==> config.mk <==
export PLATFORM = asap7
export DESIGN_NAME = pad_out_seq
export DESIGN_NICKNAME = d
export VERILOG_FILES = /design/src/rtl/pad_out_seq_pkg.sv /design/src/rtl/pad_out_seq_sync_2ff.sv /design/src/rtl/pad_out_seq.sv
export SDC_FILE = /design/constraint.sdc
export NUM_CORES = 1
export LEC_CHECK = 0
export BUFFER_PORTS_ARGS = -buffer_cell BUFx2_ASAP7_75t_R
export CAP_MARGIN = 15
export CORE_ASPECT_RATIO = 1.4
export CORE_UTILIZATION = 35
export CORNER = WC
export CTS_BUF_LIST = BUFx4_ASAP7_75t_R BUFx8_ASAP7_75t_R
export CTS_CLUSTER_SIZE = 20
export DETAILED_ROUTE_END_ITERATION = 8
export PLACE_DENSITY = 0.54
export SLEW_MARGIN = 20
export SYNTH_ARGS = -nofsm -noshare
export SYNTH_HDL_FRONTEND = slang
export SYNTH_HIERARCHICAL = 1
export SYNTH_MINIMUM_KEEP_SIZE = 0
export SYNTH_SLANG_ARGS = --single-unit
export TNS_END_PERCENT = 5
==> constraint.sdc <==
# times in ps, capacitances in fF
create_clock -name clk_i -period 370 [get_ports clk_i]
set_clock_uncertainty 10 [all_clocks]
set_input_delay 111 -clock clk_i [delete_from_list [all_inputs] [get_ports clk_i]]
set_output_delay 111 -clock clk_i [all_outputs]
set_load 2 [all_outputs]
==> src/rtl/pad_out_seq_pkg.sv <==
`default_nettype none
// ============================================================================
// Module      : pad_out_seq_pkg
// Description : Shared types for the contention-safe pad output sequencer.
// Revision    : 1.0 - initial release
// ============================================================================
package pad_out_seq_pkg;

    // The pending-request struct is sized by this width; instances must use
    // a matching PADATTR.
    localparam int PADATTR_W = 16;

    typedef enum logic [1:0] {
        IDLE     = 2'd0,
        TURN_OFF = 2'd1,
        TURN_ON  = 2'd2
    } pad_seq_state_e;

    typedef struct packed {
        logic                 val;
        logic                 oe;
        logic [PADATTR_W-1:0] attr;
    } pad_req_t;

endpackage
`default_nettype wire

==> src/rtl/pad_out_seq_sync_2ff.sv <==
`default_nettype none
// ============================================================================
// Module      : sync_2ff
// Description : Single-bit two-flop synchroniser, async active-high reset to 0.
// Revision    : 1.0 - initial release
// ============================================================================
module sync_2ff (
    input  logic clk,
    input  logic rst,
    input  logic i_d,
    output logic o_q
);

    logic r_meta;
    logic r_sync;

    always_ff @(posedge clk or posedge rst) begin
        if (rst) begin
            r_meta <= 1'b0;
            r_sync <= 1'b0;
        end else begin
            r_meta <= i_d;
            r_sync <= r_meta;
        end
    end

    assign o_q = r_sync;

endmodule
`default_nettype wire

==> src/rtl/pad_out_seq.sv <==
`default_nettype none
// ============================================================================
// Module      : pad_out_seq
// Description : Orders pad value/OE/attribute updates so the pad never drives
//               while direction or attributes switch; resyncs pad readback.
// Revision    : 1.0 - initial release
// ============================================================================
module pad_out_seq
    import pad_out_seq_pkg::*;
#(
    parameter int                 PADATTR     = PADATTR_W,
    parameter int                 TURN_CYCLES = 2,
    parameter logic [PADATTR-1:0] ATTR_RESET  = '0
) (
    input  logic               clk_i,
    input  logic               rst_i,
    input  logic               req_valid_i,
    output logic               req_ready_o,
    input  logic               req_val_i,
    input  logic               req_oe_i,
    input  logic [PADATTR-1:0] req_attr_i,
    output logic               busy_o,
    output logic               pad_in_o,
    output logic               pad_oe_o,
    output logic [PADATTR-1:0] pad_attributes_o,
    input  logic               pad_out_i,
    output logic               rd_val_o
);

    localparam int               CNT_W  = $clog2(TURN_CYCLES + 1);
    localparam logic [CNT_W-1:0] C_TURN = CNT_W'(TURN_CYCLES);
    localparam logic [CNT_W-1:0] C_ONE  = CNT_W'(1);

    pad_seq_state_e     r_state, w_state_nxt;
    logic [CNT_W-1:0]   r_cnt, w_cnt_nxt;
    pad_req_t           r_pend, w_pend_nxt;
    logic               r_val, w_val_nxt;
    logic               r_oe, w_oe_nxt;
    logic [PADATTR-1:0] r_attr, w_attr_nxt;
    logic               w_accept;

    assign req_ready_o      = (r_state == IDLE);
    assign busy_o           = (r_state != IDLE);
    assign w_accept         = req_valid_i && req_ready_o;
    assign pad_in_o         = r_val;
    assign pad_oe_o         = r_oe;
    assign pad_attributes_o = r_attr;

    always_ff @(posedge clk_i or posedge rst_i) begin
        if (rst_i) begin
            r_state <= IDLE;
            r_cnt   <= '0;
            r_pend  <= '0;
            r_val   <= 1'b0;
            r_oe    <= 1'b0;
            r_attr  <= ATTR_RESET;
        end else begin
            r_state <= w_state_nxt;
            r_cnt   <= w_cnt_nxt;
            r_pend  <= w_pend_nxt;
            r_val   <= w_val_nxt;
            r_oe    <= w_oe_nxt;
            r_attr  <= w_attr_nxt;
        end
    end

    always_comb begin
        w_state_nxt = r_state;
        w_cnt_nxt   = r_cnt;
        w_pend_nxt  = r_pend;
        w_val_nxt   = r_val;
        w_oe_nxt    = r_oe;
        w_attr_nxt  = r_attr;

        case (r_state)
            IDLE: begin
                if (w_accept) begin
                    w_pend_nxt.val  = req_val_i;
                    w_pend_nxt.oe   = req_oe_i;
                    w_pend_nxt.attr = req_attr_i;
                    if (!r_oe) begin
                        // Pad is not driving: value and attributes may move now.
                        w_val_nxt  = req_val_i;
                        w_attr_nxt = req_attr_i;
                        if (req_oe_i) begin
                            w_state_nxt = TURN_ON;
                            w_cnt_nxt   = C_TURN;
                        end
                    end else if (!req_oe_i || (req_attr_i != r_attr)) begin
                        w_oe_nxt    = 1'b0;
                        w_state_nxt = TURN_OFF;
                        w_cnt_nxt   = C_TURN;
                    end else begin
                        w_val_nxt = req_val_i;
                    end
                end
            end
            TURN_OFF: begin
                w_cnt_nxt = r_cnt - C_ONE;
                if (r_cnt == C_ONE) begin
                    w_val_nxt  = r_pend.val;
                    w_attr_nxt = r_pend.attr;
                    if (r_pend.oe) begin
                        w_state_nxt = TURN_ON;
                        w_cnt_nxt   = C_TURN;
                    end else begin
                        w_state_nxt = IDLE;
                    end
                end
            end
            TURN_ON: begin
                w_cnt_nxt = r_cnt - C_ONE;
                if (r_cnt == C_ONE) begin
                    w_oe_nxt    = 1'b1;
                    w_state_nxt = IDLE;
                end
            end
            default: begin
                w_state_nxt = IDLE;
            end
        endcase
    end

    sync_2ff u_rd_sync (
        .clk (clk_i),
        .rst (rst_i),
        .i_d (pad_out_i),
        .o_q (rd_val_o)
    );

endmodule
`default_nettype wire

; After elaboration in Yosys (flattened, before gate mapping)
; Index checks and enable logic that the tools add are counted.
[word_totals]
regBits = 42
input_bits = 22
out_inout_bits = 21
wordCells = 64
[op_classes]
add_sub_neg = 1
n_eq_ne = 11
n_mux = 28
reduce_logical = 14
[ops]
columns = cell, count
row1 = 16-bit 2-to-1 mux, 3
row2 = 16-bit case mux with 2 select lines, 1
row3 = 2-bit 2-to-1 mux, 12
row4 = 16-bit inequality test, 1
row5 = 2-bit case mux with 3 select lines, 2
row6 = 4-bit AND reduction, 3
row7 = 1-bit 2-to-1 mux, 8
row8 = 2-bit inequality test (second input constant), 3
row9 = 2-bit nonzero test, 3
row10 = 5-bit AND reduction, 1
row11 = 2-bit by 1-bit equality test with 1-bit output (second input constant), 2
row12 = 1-bit case mux with 2 select lines, 2
row13 = 3-bit by 1-bit inequality test with 1-bit output (second input constant), 1
row14 = 3-bit by 2-bit inequality test with 1-bit output (second input constant), 1
row15 = 3-bit inequality test (second input constant), 1
row16 = 3-bit AND reduction, 1
row17 = 3-bit nonzero test, 1
row18 = 2-bit equality test (second input constant), 1
row19 = 2-bit logical NOT, 1
row20 = 2-bit by 1-bit inequality test with 1-bit output (second input constant), 1
row21 = 2-bit AND reduction, 1
row22 = 2-bit by 1-bit subtractor with 2-bit output (second input constant), 1
row23 = 1-bit logical AND, 1
row24 = 1-bit logical NOT, 1
row25 = 1-bit logical OR, 1

; Longest topological paths before layout
; Gate-level depths: netlist of the first run.
[depth]
word_depth = 6
ltp_mapped = 10
depth_no_buf = 7

; Hierarchy
; Netlist of the first run, hierarchy kept.
[by_module_without_submodules]
columns = module, n_inst, cells_each, area_each_um2
row1 = pad_out_seq, 1, 237, 34.234
row2 = sync_2ff, 1, 6, 1.021

; Worst setup path before layout of the first run
; OpenSTA, ideal clock, no wires.
[synth_path]
kind = reg2reg
from = register r_state[0]
to = register r_attr[1], in the netlist pad_attributes_o[1]
setup_time_ps = 33.8
arrival_ps = 377.9
path_slack_ps = -51.8
stages_incl_launch_ff = 10
synth_period_minus_slack_ps = 421.8
cell_sequence = DFFASRHQNx1 > NAND2x2 > INVx3 > NAND2x2 > OAI21x1 > OA21x2 > BUFx6f > BUFx6f > NOR2x1 > AO21x2
[synth_between]
elab_chain_cells = 4
word_cells_on_any_way = 9
classes_between = eq/ne (4) / mux (1) / reduce/logical (4)
[synth_rtl]
columns = element, line
row1 = "start, declared", pad_out_seq.sv:34  ; pad_seq_state_e r_state, w_state_nxt;
row2 = "start signal, assigned", pad_out_seq.sv:58  ; r_state <= w_state_nxt;
row3 = 2-bit logical NOT (*), pad_out_seq.sv:42  ; assign req_ready_o = (r_state == IDLE);
row4 = via req_ready_o, pad_out_seq.sv:18  ; output logic req_ready_o,
row5 = 1-bit logical AND, pad_out_seq.sv:44  ; assign w_accept = req_valid_i && req_ready_o;
row6 = 2-bit by 1-bit inequality test with 1-bit output (no line), -
row7 = 4-bit AND reduction (no line), -
row8 = "end signal, assigned", pad_out_seq.sv:63  ; r_attr <= w_attr_nxt;
row9 = "end, declared", pad_out_seq.sv:39  ; logic [PADATTR-1:0] r_attr, w_attr_nxt;
; Mark *: on every way through the listed nets, which the timed path passes. The rest lies on a longest branch.
; A chain may end at the register's enable or synchronous reset.

; Final worst setup path of the first run
[layout_path]
from = register r_state[0]
to = output port req_ready_o
[layout_between]
elab_chain_cells = 1
[layout_rtl]
columns = element, line
row1 = 2-bit logical NOT, pad_out_seq.sv:42
row2 = "end, declared", pad_out_seq.sv:18
; No other way between the ends.

==> results of run 1 <==
[repair_timing]
item / CTS / global route
pin swaps: 4 / 3
setup endpoints to repair: 40 / 54
setup buffers: 5 / 1
resized for setup: 80 / 6
hold buffers: 0 / 0
[power by group through the flow]
| stage | Sequential [uW] | Combinational (uW) | Clock [uW] |
|---|---|---|---|
| after global placement | 221 | 364 | 0 |
| final | 218 | 433 | 63.6 |
| after detailed placement | 221 | 365 | 0 |
| after floorplan | 226 | 265 | 0 |
| after global routing | 222 | 455 | 69.2 |
| after CTS | 219 | 432 | 66.0 |
[placed cells by master, fill, tap and decap left out]
master	instances
BUFx2	53
DFFASRHQNx1	42
TIEHIx1	42
NOR2x1	34
BUFx6f	24
OA21x2	23
AO21x1	23
BUFx3	22
NAND2x1	21
INVx2	20
AO21x2	14
XOR2x2	12
BUFx4	6
AND3x1	5
OAI21x1	5
INVx3	4
INVx1	4
AND2x2	4
NAND2x2	3
XOR2x1	3
AND5x2	2
AND4x1	2
OA211x2	2
AOI211x1	2
AND5x1	1
AND3x4	1
OR2x2	1
NAND3x1	1
OR3x1	1
BUFx8	1
BUFx10	1
BUFx4f	1
BUFx5	1
[cell families after synthesis]
group           count (synthesis)  synth area share, %
compound gates                 69                 19.7
buf+inv                        39                 7.53
flops                          42                 45.2
xor+xnor                       15                 6.95
simple gates                   76                 20.4
other cells                     2                0.248
[worst max-delay path by stage]
stage / slack [ps] / cells past startpoint / startpoint / to
global route: -60 / 4 / r_state[0]$_DFFE_PP0P_ / req_ready_o
floorplan: -52 / 9 / r_state[0]$_DFFE_PP0P_ / pad_attributes_o[1]$_DFFE_PP0P_
global placement: -72 / 7 / req_attr_i[8] / pad_oe_o$_DFFE_PP0P_
detailed placement: -77 / 7 / req_attr_i[8] / pad_oe_o$_DFFE_PP0P_
CTS: -48 / 4 / r_state[0]$_DFFE_PP0P_ / req_ready_o
finish: -45 / 4 / r_state[0]$_DFFE_PP0P_ / req_ready_o
[cells in the mapped netlist, types with 3 or more instances]
master | instances | share of area [%]
DFFASRHQNx1 | 42 | 45
NOR2x1 | 34 | 8.4
AO21x1 | 23 | 5.7
OA21x2 | 23 | 6.7
INVx1 | 22 | 2.7
NAND2x1 | 21 | 5.2
AO21x2 | 14 | 4.1
XOR2x2 | 12 | 5.5
AND3x1 | 6 | 1.5
BUFx2 | 6 | 1.2
OAI21x1 | 5 | 1.7
AND2x2 | 4 | 0.99
INVx3 | 4 | 0.83
BUFx6f | 3 | 1.2
NAND2x2 | 3 | 1.2
XOR2x1 | 3 | 1.5
[sequential cells by signal, summed over array words and instances (netlist names)]
register,count
r_state,2
r_cnt,2
pad_oe_o,1
u_rd_sync/o_q,1
pad_attributes_o,16
u_rd_sync/r_meta,1
r_pend,18
pad_in_o,1
[through the flow]
step	instance area [sq um]	cells	util (%)	hold WS, ps	power, uW
3_5_place_dp	45.6	453	46.6	66.1	587
6_report	49.3	467	50.4	14.6	715
4_1_cts	48.9	466	50.0	12.2	717
5_1_grt	49.3	467	50.4	8.37	746
2_1_floorplan	37.0	283	-	64.3	491
3_3_place_gp	45.6	453	46.6	66.5	585
[layer usage]
metal / part of all wire, % / track usage [%] / up-vias / wire length (um)
M7: 0 / 0 / - / 0
M6: 0 / 0 / 0 / 0
M5: 4.5 / 2.54 / 0 / 31
M4: 5.5 / 1.97 / 35 / 38
M3: 51 / 13.0 / 90 / 350
M2: 39 / 13.0 / 1406 / 265
M1: - / - / 1007 / -
[cell type report]
type,instances,share of cell area (%)
Clock inverter,1,0.118
Sequential cell,42,32.3
Multi-Input combinational cell,160,34.3
Tie cell,42,3.73
Inverter,27,3.19
Clock buffer,7,1.60
Timing Repair Buffer,102,19.7
Tap cell,86,5.09
==> impl.org, run 1 <==
** Status
- Status :: complete, but fails checks
- The checks that failed: negative setup slack.

** Clock network
- TritonCTS built the clock tree.
- Maximum buffer depth of the clock tree :: 2
- Number of clock buffers inserted by TritonCTS :: 5
- # H-tree levels :: 2
- Clock slew at reported path FFs :: 37 ps
- Clock root cell :: BUFx4
- Skew-Pair Late Insertion Delay :: 81 ps
- Sinks on the clock net :: 42

** STA
- The count of endpoints failing hold in the final timing report came to 0.
- The smallest clock period supported by the final layout is computed as 415 ps.
- Setup violations remaining at the end of the flow were counted as 40.
- Final Cycle Share :: 112%
- Setup repair after global routing missed its margin :: yes
- Slew margin rel. :: 60.8%
- Setup slack after layout :: -44.9 ps
- Number of pins exceeding their max-slew limit in the final report :: 0
- Actual transition at the worst max-transition pin :: around 130 ps
- Aggregate negative setup slack :: -1017 ps
- Max Freq :: between 2 and 2.5 GHz

** Die
- For this design the top-level I/O count stands at 43.
- Effective utilization at floorplan :: roughly 36%
- The region available for standard cell placement spans 97.8 sq um.
- Vert. Die Dim :: 13.9 um
- Chip Width :: around 10 um
- The die covers 145 sq um.
- The floorplan has 43 rows.

** Final layout
- Sequential cell area :: 15.9 sq um
- Layout fillers :: 593
- In the final layout, the share of cells above drive strength 1 is 51.2%.
- The multi-input combinational cells in the finished layout cover a total of approximately 17 sq um.
- After the last flow step, the layout net total stands at 402.
- Layout area overhead :: 39.8%
- The number of antenna diodes in the final layout is 0.

** Synth
- Yosys printed 33 warnings.
- FFs w/ async S/R, synth :: 100%
- Post-synthesis instance area :: ~35 sq um
- Among all flip-flop cells after synthesis, the most frequent one is DFFASRHQNx1.
- After synthesis, the netlist uses 29 different library cells.
- Synthesis produced 243 cells.
- In this run, synthesis produced a sequential element count of between 40 and 50.
- Avg Cell Area, Syn :: between 0.1 and 0.15 sq um
- Share of synthesized area occupied by flip-flops and latches :: 45.2%

** Pwr
- Largest vdd supply drop :: 0.00389 V
- Cell internal power was estimated by the tool at 462 uW.
- Leakage power :: 0.513 uW
- Switching Fraction :: 35.3%
- Sequential Power Share :: 30.5%
- Of the total power, combinational logic draws 60.6%.
- Net switching power :: 252 uW
- The clock network is responsible for 8.9% of the overall power.
- For this design the ratio of total power to cell area is 14,500 mW/mm^2.

** Routing
- Summed over all layers, the routed wires come to 685 um.
- For this run, design rule violations remaining after detail routing come to 0.
- Iter 0 DRT Violations :: 40
- Vias :: ~2,500
- The first TritonRoute pass finished after 3 iterations.
- Once detail routing completed, the nets flagged for antenna violations numbered 0.
- Post-DR wirelength/cell :: 1.47 um
- Using the TritonRoute via totals, the vias-per-cell ratio works out to 5.43.

** Global route
- Pin count of the biggest net entering global routing :: 41
- Tot GR Track Use :: 6.25%
- The first global-routing pass estimated 1170 um of wire.
- The number of global-route vias before repair is 2,575.
- GRT overflow :: 0

** Setup path
- The worst setup path is captured at a primary output.
- Arrival time at the worst endpoint :: 294 ps
- Buf+Inv Stages, Crit Path :: 3
- Among all stages on the critical path, the largest delay is contributed by DFFASRHQNx1.
- The worst register-to-register path begins at r_state[0]$_DFFE_PP0P_.
- Required time of the critical path :: 249 ps
- Register-to-Register Setup Slack :: -38 ps
- Measured in cells, the most critical reg-to-reg path has a length of 9.
- By instance count, the cell type seen most on the critical path is BUFx6f.
- Max incr delay on CP :: 110 ps
- Broken down by cell family, the worst path's largest delay share belongs to flip-flops.
- Along the worst path, the maximum fanout reaches 2.
- The critical path is of the register to primary output type.
- RR Endpoint :: pad_attributes_o[9]$_DFFE_PP0P_
- Traced cell by cell, the critical path runs through NAND2x2, INVx3, BUFx6f, BUFx6f.
- The worst setup path is launched from a register.

** Worst hold path
- Counting instances, the worst hold path has a depth of 1.
- The path with the worst hold slack has its endpoint at u_rd_sync/r_meta$_DFF_PP0_.
- The path class of the tightest hold or removal check is input pin to register.
- Launch point of the worst hold path :: pad_out_i

** Place
- Timing analysis after detailed placement gives a worst setup slack of -76.6 ps.
- Buffers placed on the I/O ports in this run total 42.
- Post-DP HPWL :: 505 um
- Routability-driven placement finished with a final weighted congestion of 0.548.

** Job
- The tool flagged a number of max-cap violations equal to 0.
Power figures use the tool's default switching activity.
==> inputs of run 2 (changes only) <==
--- a/config.mk
+++ b/config.mk
@@ -8,12 +8,12 @@
 export BUFFER_PORTS_ARGS = -buffer_cell BUFx2_ASAP7_75t_R
 export CAP_MARGIN = 15
 export CORE_ASPECT_RATIO = 1.4
-export CORE_UTILIZATION = 35
+export CORE_UTILIZATION = 53
 export CORNER = WC
 export CTS_BUF_LIST = BUFx4_ASAP7_75t_R BUFx8_ASAP7_75t_R
 export CTS_CLUSTER_SIZE = 20
 export DETAILED_ROUTE_END_ITERATION = 8
-export PLACE_DENSITY = 0.54
+export PLACE_DENSITY = 0.77
 export SLEW_MARGIN = 20
 export SYNTH_ARGS = -nofsm -noshare
 export SYNTH_HDL_FRONTEND = slang
==> run 2 against run 1 <==
  * The flow still finishes with violations (negative setup slack)
  * Fmax up 0.98%
  * Combinational power down 2%
  * Count of clock-buffer cells in the layout unchanged
==> impl.org, run 2 (synthesis gave the netlist of run 1 again) <==
** STA
- The minimum setup slack in the final design was -40.9 ps (was -44.9 ps).
- Post-layout minimum cycle time :: 411 ps (was 415 ps)
- The share of the clock period used by the worst path after layout is 111% (was 112%).
- The slew at the pin closest to its max-slew limit is 149 ps (was 125 ps).
- The normalized max-slew margin came to 53.5% (was 60.8%).
- The worst hold margin is 16.7 ps (was 14.6 ps).
- Setup repair after global routing missed its margin :: yes (unchanged)
- The number of setup violations in the final report was 41 (was 40).
- Max Freq :: 2.43 GHz (was 2.41 GHz)
- Aggregate negative setup slack :: -978 ps (was -1017 ps)
- The final max-slew violation count is 0 (unchanged).
- The count of endpoints failing hold in the final timing report is 0 (unchanged).

** Final layout
- The fraction of final layout cells sized beyond drive strength 1 came to 50.5% (was 51.2%).
- Highest-count cells in the layout ignoring fill and taps: BUFx2, DFFASRHQNx1, TIEHIx1 (unchanged).
- The count of filler cells inserted in the layout was 321 (was 593).
- Layout area overhead :: 37.3% (was 39.8%)
- Final net count :: 399 (was 402)
- The final cell count without fillers is 448 (was 467).
- Leading cell type in the layout, fill and taps excluded :: BUFx2 (unchanged)
- The antenna diode count came to 0 (unchanged).
- Flip-flop count of the largest register, all copies and words added :: 18 (unchanged)
- Register with the highest flop count :: r_pend (unchanged)

** Global route
- The maximum number of pins on one net before global-route repair was 38 (was 41).
- The global-route usage over all layers was 8.19% (was 6.25%).
- Grt M2 use :: 16.6% (was 13.0%)
- The global-route M3 utilization was 18.0% (was 13.0%).
- The most congested layer reported by global routing was M3 (was M2).
- The M4 layer usage reported by global route came to 2.30% (was 1.97%).
- The remaining global-route overflow was 0 (unchanged).
- The number of global-route vias before repair was 2,481 (was 2,575).
- First-pass GRT wire length :: 1090 um (was 1170 um)

** Clock network
- The number of hold buffers added after CTS was 0 (unchanged).
- Sinks on the clock net :: 42 (unchanged)
- Clock slew at reported path FFs :: 35 ps (was 37 ps)
- The H-tree depth came to 2 (unchanged).
- Skew-Pair Late Insertion Delay :: 80 ps (was 81 ps)
- The clock root buffer was BUFx4 (unchanged).
- Maximum buffer depth of the clock tree :: 2 (unchanged)
- Number of clock buffers inserted by TritonCTS :: 5 (unchanged)
- The CTS tree is built (unchanged).

** Routing
- The total vias in the final route was 2,494 (was 2,538).
- Post-route ant nets :: 0 (unchanged)
- Iter 0 DRT Violations :: 27 (was 40)
- The wire length reported by the detailed router is 652 um (was 685 um).
- Final routed DRC violation total :: 0 (unchanged)
- The number of iterations in the first detailed-routing pass was 4 (was 3).
- Via/cell ratio :: 5.57 (was 5.43)
- Post-DR wirelength/cell :: 1.46 um (was 1.47 um)

** Pwr
- Leakage power :: 0.501 uW (was 0.513 uW)
- Total power :: 702 uW (was 715 uW)
- Largest vdd supply drop :: 0.00347 V (was 0.00389 V)
- Power Dens Cells :: 14,500 mW/mm^2 (about the same)

** Setup path
- Cell breakdown of the critical path: NAND2x2, BUFx3, BUFx2 (was NAND2x2, INVx3, BUFx6f, BUFx6f).
- The longest individual stage delay on the worst path is 109 ps (was 110 ps).
- The master of the slowest instance on the critical path was DFFASRHQNx1 (unchanged).
- The origin of the critical flop-to-flop path is r_state[1]$_DFFE_PP0P_ (was r_state[0]$_DFFE_PP0P_).
- The endpoint type of the worst setup path was a primary output (unchanged).
- The cell family contributing the most delay on the critical path is flip-flops (unchanged).
- The nature of the critical path startpoint was a register (unchanged).
- Required time of the critical path :: 249 ps (about the same)
- The critical register-to-register path endpoint was pad_attributes_o[4]$_DFFE_PP0P_ (was pad_attributes_o[9]$_DFFE_PP0P_).
- The data arrival time at the worst-slack endpoint came to 290 ps (was 294 ps).
- Critical path type :: register to primary output (unchanged)
- Buf+Inv Stages, Crit Path :: 2 (was 3)
- Reg2Reg Depth :: 8 (was 9)
- Highest net fanout along the worst path :: 3 (was 2)
- Register-to-Register Setup Slack :: -36 ps (was -38 ps)

** Worst hold path
- The path category of the worst min-delay check is input pin to register (unchanged).
- Depth of the worst hold-timing path :: 1 (unchanged)
- The start point of the worst hold path is pad_out_i (unchanged).
- The worst hold path endpoint is u_rd_sync/r_meta$_DFF_PP0_ (unchanged).

** Die
- Vert. Die Dim :: 11.6 um (was 13.9 um)
- The effective utilization at floorplan is 54.4% (was 36.0%).
- The number of ports placed on the die boundary was 43 (unchanged).
- Rows :: 35 (was 43)
- Floorplan die area :: 104 sq um (was 145 sq um)
- The placeable core region is 64.8 sq um (was 97.8 sq um).
- Chip Width :: 8.89 um (was 10.5 um)

** Status
- Violations in the final reports :: negative setup slack (unchanged)
- Status: complete, but fails checks (unchanged).

** Place
- Post-DP HPWL :: 504 um (was 505 um)
- Gpl congestion :: 0.564 (was 0.548)
- The total instance count after detailed placement was 436 (was 453).
- Number of port buffers :: 42 (unchanged)

** Job
- The reported max-cap violation count was 0 (unchanged).
[run 2: what timing repair did]
item	4_1_cts	5_1_grt
setup buffers	4	0
pin swaps	6	2
resized for setup	76	3
endpoints found under the setup margin	40	57
[run 2: report_power, final]
group / internal (uW) / total, uW / switching, uW
clock network: 27.5 / 60.0 / 32.5
logic: 243 / 423 / 179
registers: 179 / 219 / 39.7
total: 450 / 702 / 252
[run 2: routing by layer]
layer,wire [um],up-vias
M6,0,0
M4,39,29
M5,29,0
M2,234,1356
M7,0,-
M3,348,107
M1,-,1002
[run 2: worst register-to-register path: cells and delay by family (launching register included)]
family / cells / stage delay, ps
AOI/OAI and AO/OA: 3 / 87
and+or+nand+nor: 2 / 48
buffers and inverters: 3 / 122
DFF: 1 / 112
[run 2: stage by stage]
stage | util, % | instance area [sq um] | setup slack, ps
floorplan | - | 37.0 | -51.8
global placement | 69.5 | 45.0 | -71.6
detailed placement | 69.5 | 45.0 | -75.9
CTS | 74.4 | 48.2 | -41.8
global route | 74.7 | 48.4 | -52.1
finish | 74.7 | 48.4 | -40.9
[run 2: area by class of cell]
cell class | count | area (sq um) | area share (%)
Tap cell | 70 | 2.04 | 4.22
Sequential cell | 42 | 15.9 | 32.9
Clock buffer | 7 | 0.714 | 1.48
Tie cell | 42 | 1.84 | 3.80
Timing Repair Buffer | 99 | 9.36 | 19.3
Multi-Input combinational cell | 160 | 16.9 | 34.9
Clock inverter | 1 | 0.0729 | 0.151
Inverter | 27 | 1.56 | 3.22
[run 2: worst max path at each step]
stage          cells after the start                         endpoint  slack, ps                   start
2_1_floorplan                      9  pad_attributes_o[1]$_DFFE_PP0P_        -52  r_state[0]$_DFFE_PP0P_
3_3_place_gp                       7             pad_oe_o$_DFFE_PP0P_        -72           req_attr_i[8]
3_5_place_dp                       7             pad_oe_o$_DFFE_PP0P_        -76           req_attr_i[4]
4_1_cts                            3                           busy_o        -42  r_state[0]$_DFFE_PP0P_
5_1_grt                            3                           busy_o        -52  r_state[1]$_DFFE_PP0P_
6_report                           3                           busy_o        -41  r_state[0]$_DFFE_PP0P_
==> inputs of run 3 (changes only) <==
--- a/config.mk
+++ b/config.mk
@@ -14,6 +14,7 @@
 export CTS_CLUSTER_SIZE = 20
 export DETAILED_ROUTE_END_ITERATION = 8
 export PLACE_DENSITY = 0.77
+export SETUP_SLACK_MARGIN = 20.0
 export SLEW_MARGIN = 20
 export SYNTH_ARGS = -nofsm -noshare
 export SYNTH_HDL_FRONTEND = slang
==> run 3 against run 2 <==
  * The run still ends with negative setup slack unresolved
  * Worst hold slack got worse by 0.34 ps
  * Die area did not move
  * Setup slack got worse by 0.58 ps
  * Count of clock-buffer cells in the layout did not move
  * Critical path depth rose by 1
==> impl.org, run 3 (synthesis gave the netlist of run 1 again) <==
** Status
- Status :: complete, but fails checks (unchanged)
- Violations in the final reports :: negative setup slack (unchanged)

** Clock network
- Number of clock buffers inserted by TritonCTS :: 5 (unchanged)
- # H-tree levels :: 2 (unchanged)
- TritonCTS clock tree :: built (unchanged)
- The latest clock arrival within the worst-skew pair is 80 ps (about the same).
- Maximum buffer depth of the clock tree :: 2 (unchanged)
- Clock root cell :: BUFx4 (unchanged)
- The post-CTS clock slew at the launch and capture registers of the worst setup and hold paths is 36 ps (was 35 ps).
- Hold-fix buffers, CTS :: 0 (unchanged)
- The sink count of the clock tree came to 42 (unchanged).

** STA
- Setup repair after global routing missed its margin: yes (unchanged).
- Aggregate negative setup slack :: -976 ps (was -978 ps)
- Setup slack after layout :: -41.5 ps (was -40.9 ps)
- Number of pins exceeding their max-slew limit in the final report :: 0 (unchanged)
- Final Hold Viols :: 0 (unchanged)
- The share of the clock period used by the worst path after layout is 111% (about the same).
- The fmax is 2.43 GHz (about the same).
- The normalized max-slew margin came to 53.5% (about the same).
- Setup violators final :: 41 (unchanged)
- Actual transition at the worst max-transition pin :: 149 ps (about the same)
- Post-layout minimum cycle time :: 411 ps (about the same)

** Setup path
- Reg2Reg Depth :: 6 (was 8)
- Startpoint of the lowest-slack register-to-register path :: pad_attributes_o[4]$_DFFE_PP0P_ (was r_state[1]$_DFFE_PP0P_)
- The reg-to-reg setup timing slack was -38 ps (was -36 ps).
- The endpoint type of the worst setup path is a primary output (unchanged).
- The kind of critical path is register to primary output (unchanged).
- Arrival time at the worst endpoint :: 290 ps (about the same)
- The nature of the critical path startpoint was a register (unchanged).
- Highest net fanout along the worst path :: 2 (was 3)
- The critical register-to-register path endpoint is pad_oe_o$_DFFE_PP0P_ (was pad_attributes_o[4]$_DFFE_PP0P_).
- The required time at the worst-slack endpoint came to 249 ps (about the same).

** Final layout
- Layout area overhead :: 37.7% (was 37.3%)
- Final design instance area without fill :: 48.5 sq um (was 48.4 sq um)
- Highest-count cells in the layout ignoring fill and taps :: BUFx2, DFFASRHQNx1, TIEHIx1 (unchanged)
- Leading cell type in the layout, fill and taps excluded :: BUFx2 (unchanged)
- The largest register by flop count was r_pend (unchanged).
- Flip-flop count of the largest register, all copies and words added :: 18 (unchanged)
- Final net count :: 401 (was 399)
- Share of layout cells above drive strength 1 :: 50.8% (was 50.5%)
- The antenna diode count came to 0 (unchanged).
- Layout fillers :: 316 (was 321)

** Die
- Chip Width :: 8.89 um (unchanged)
- Floorplan die area :: 104 sq um (unchanged)
- Top-level I/O count :: 43 (unchanged)
- Std-Cell Core Area :: 64.8 sq um (unchanged)
- Effective utilization at floorplan :: 54.4% (unchanged)
- Rows :: 35 (unchanged)
- The vertical die dimension came to 11.6 um (unchanged).

** Place
- Gpl congestion :: 0.564 (unchanged)
- Pre-CTS worst setup slack :: -75.9 ps (unchanged)
- The post-DP HPWL is 504 um (unchanged).
- The number of port buffers was 42 (unchanged).
- The placed instance area is 45.0 sq um (unchanged).

** Global route
- Tot GR Track Use :: 8.22% (was 8.19%)
- The remaining global-route overflow is 0 (unchanged).
- First-pass GRT wire length :: 1090 um (about the same)
- Number of global-route vias before repair :: 2,480 (was 2,481)
- The maximum number of pins on one net before global-route repair was 38 (unchanged).

** Routing
- Iter 0 DRT Violations :: 22 (was 27)
- Total wire length :: 667 um (was 652 um)
- Post-DR wirelength/cell :: 1.48 um (was 1.46 um)
- Amount of wire on M4 after detailed routing :: 43 um (was 39 um)
- Final routed DRC violation total :: 0 (unchanged)
- Amount of wire on M3 after detailed routing :: 359 um (was 348 um)
- The post-route antenna net violation count is 0 (unchanged).
- Detailed-routing wirelength on M2 :: 235 um (was 234 um)
- The number of iterations in the first detailed-routing pass was 4 (unchanged).
- Via/cell ratio :: 5.61 (was 5.57)
- The total vias in the final route is 2,524 (was 2,494).

** Job
- The reported max-cap violation count was 0 (unchanged).

** Worst hold path
- The worst hold path endpoint was u_rd_sync/r_meta$_DFF_PP0_ (unchanged).
- The number of cells on the worst hold path was 1 (unchanged).
- Launch point of the worst hold path :: pad_out_i (unchanged)
- Path type of the worst min-delay path :: input pin to register (unchanged)

** Pwr
- Sequential Power Share :: 31.0% (was 31.2%)
- The internal power consumption is 453 uW (was 450 uW).
- Power Dens Cells :: 14,600 mW/mm^2 (was 14,500 mW/mm^2)
- The combinational cell fraction of total power was 60.5% (was 60.3%).
- Clock network power share :: 8.5% (was 8.6%)
- Leakage power :: 0.505 uW (was 0.501 uW)
- Largest vdd supply drop :: 0.00346 V (was 0.00347 V)
- Net switching power :: 253 uW (was 252 uW)
- The switching power as a share of total power came to 35.8% (about the same).
## run 3: cell types whose count changed in the layout (fill, tap and decap cells not counted), sizes merged
cell	delta
BUF	+2
## run 3: worst max-delay path by stage
stage / start / to / slack [ps] / depth (start not counted)
floorplan: r_state[0]$_DFFE_PP0P_ / pad_attributes_o[1]$_DFFE_PP0P_ / -52 / 9
global placement: req_attr_i[8] / pad_oe_o$_DFFE_PP0P_ / -72 / 7
detailed placement: req_attr_i[4] / pad_oe_o$_DFFE_PP0P_ / -76 / 7
CTS: r_state[0]$_DFFE_PP0P_ / busy_o / -42 / 3
global route: r_state[1]$_DFFE_PP0P_ / busy_o / -52 / 3
finish: r_state[0]$_DFFE_PP0P_ / req_ready_o / -41 / 4
## run 3: area by class of cell
class,count,area (sq um),area share [%]
tie,42,1.84,3.78
multi-input combinational,160,16.8,34.6
clock inverter,1,0.0729,0.150
sequential,42,15.9,32.8
tap,70,2.04,4.21
timing repair buffer,101,9.61,19.8
inverter,27,1.56,3.21
clock buffer,7,0.714,1.47
## run 3: metrics by stage
| step | hold WS (ps) | std cells | power (uW) | utilization (%) |
|---|---|---|---|---|
| final | 16.4 | 450 | 706 | 74.9 |
| after global routing | 13.1 | 450 | 731 | 74.9 |
| after CTS | 16.1 | 448 | 705 | 74.6 |
| after detailed placement | 65.8 | 436 | 583 | 69.5 |
| after global placement | 66.3 | 436 | 579 | 69.5 |
| after floorplan | 64.3 | 283 | 491 | - |
## run 3: power groups by stage
stage | sequential, uW | clock (uW) | combinational [uW]
2_1_floorplan | 226 | 0 | 265
3_3_place_gp | 220 | 0 | 358
3_5_place_dp | 222 | 0 | 362
4_1_cts | 219 | 60.8 | 425
5_1_grt | 223 | 64.1 | 444
6_report | 219 | 60.1 | 427
## run 3: critical path, stage by stage (launching register included)
cell         delay [ps]
DFFASRHQNx1         109
NAND2x2              35
INVx3                16
BUFx6f               26
BUFx6f               25
## run 3: per-layer routing
layer  vias up  share of wire, %  track usage [%]
M7           -                 0                0
M6           0                 0                0
M5           0               4.3             2.98
M4          29               6.4             2.30
M3         116                54             18.1
M2        1373                35             16.6
M1        1006                 -                -
## run 3: repair_timing
item	4_1_cts	5_1_grt
pin swaps	7	0
gates cloned	0	1
setup endpoints to repair	61	61
setup buffers	4	1
resized for setup	79	2
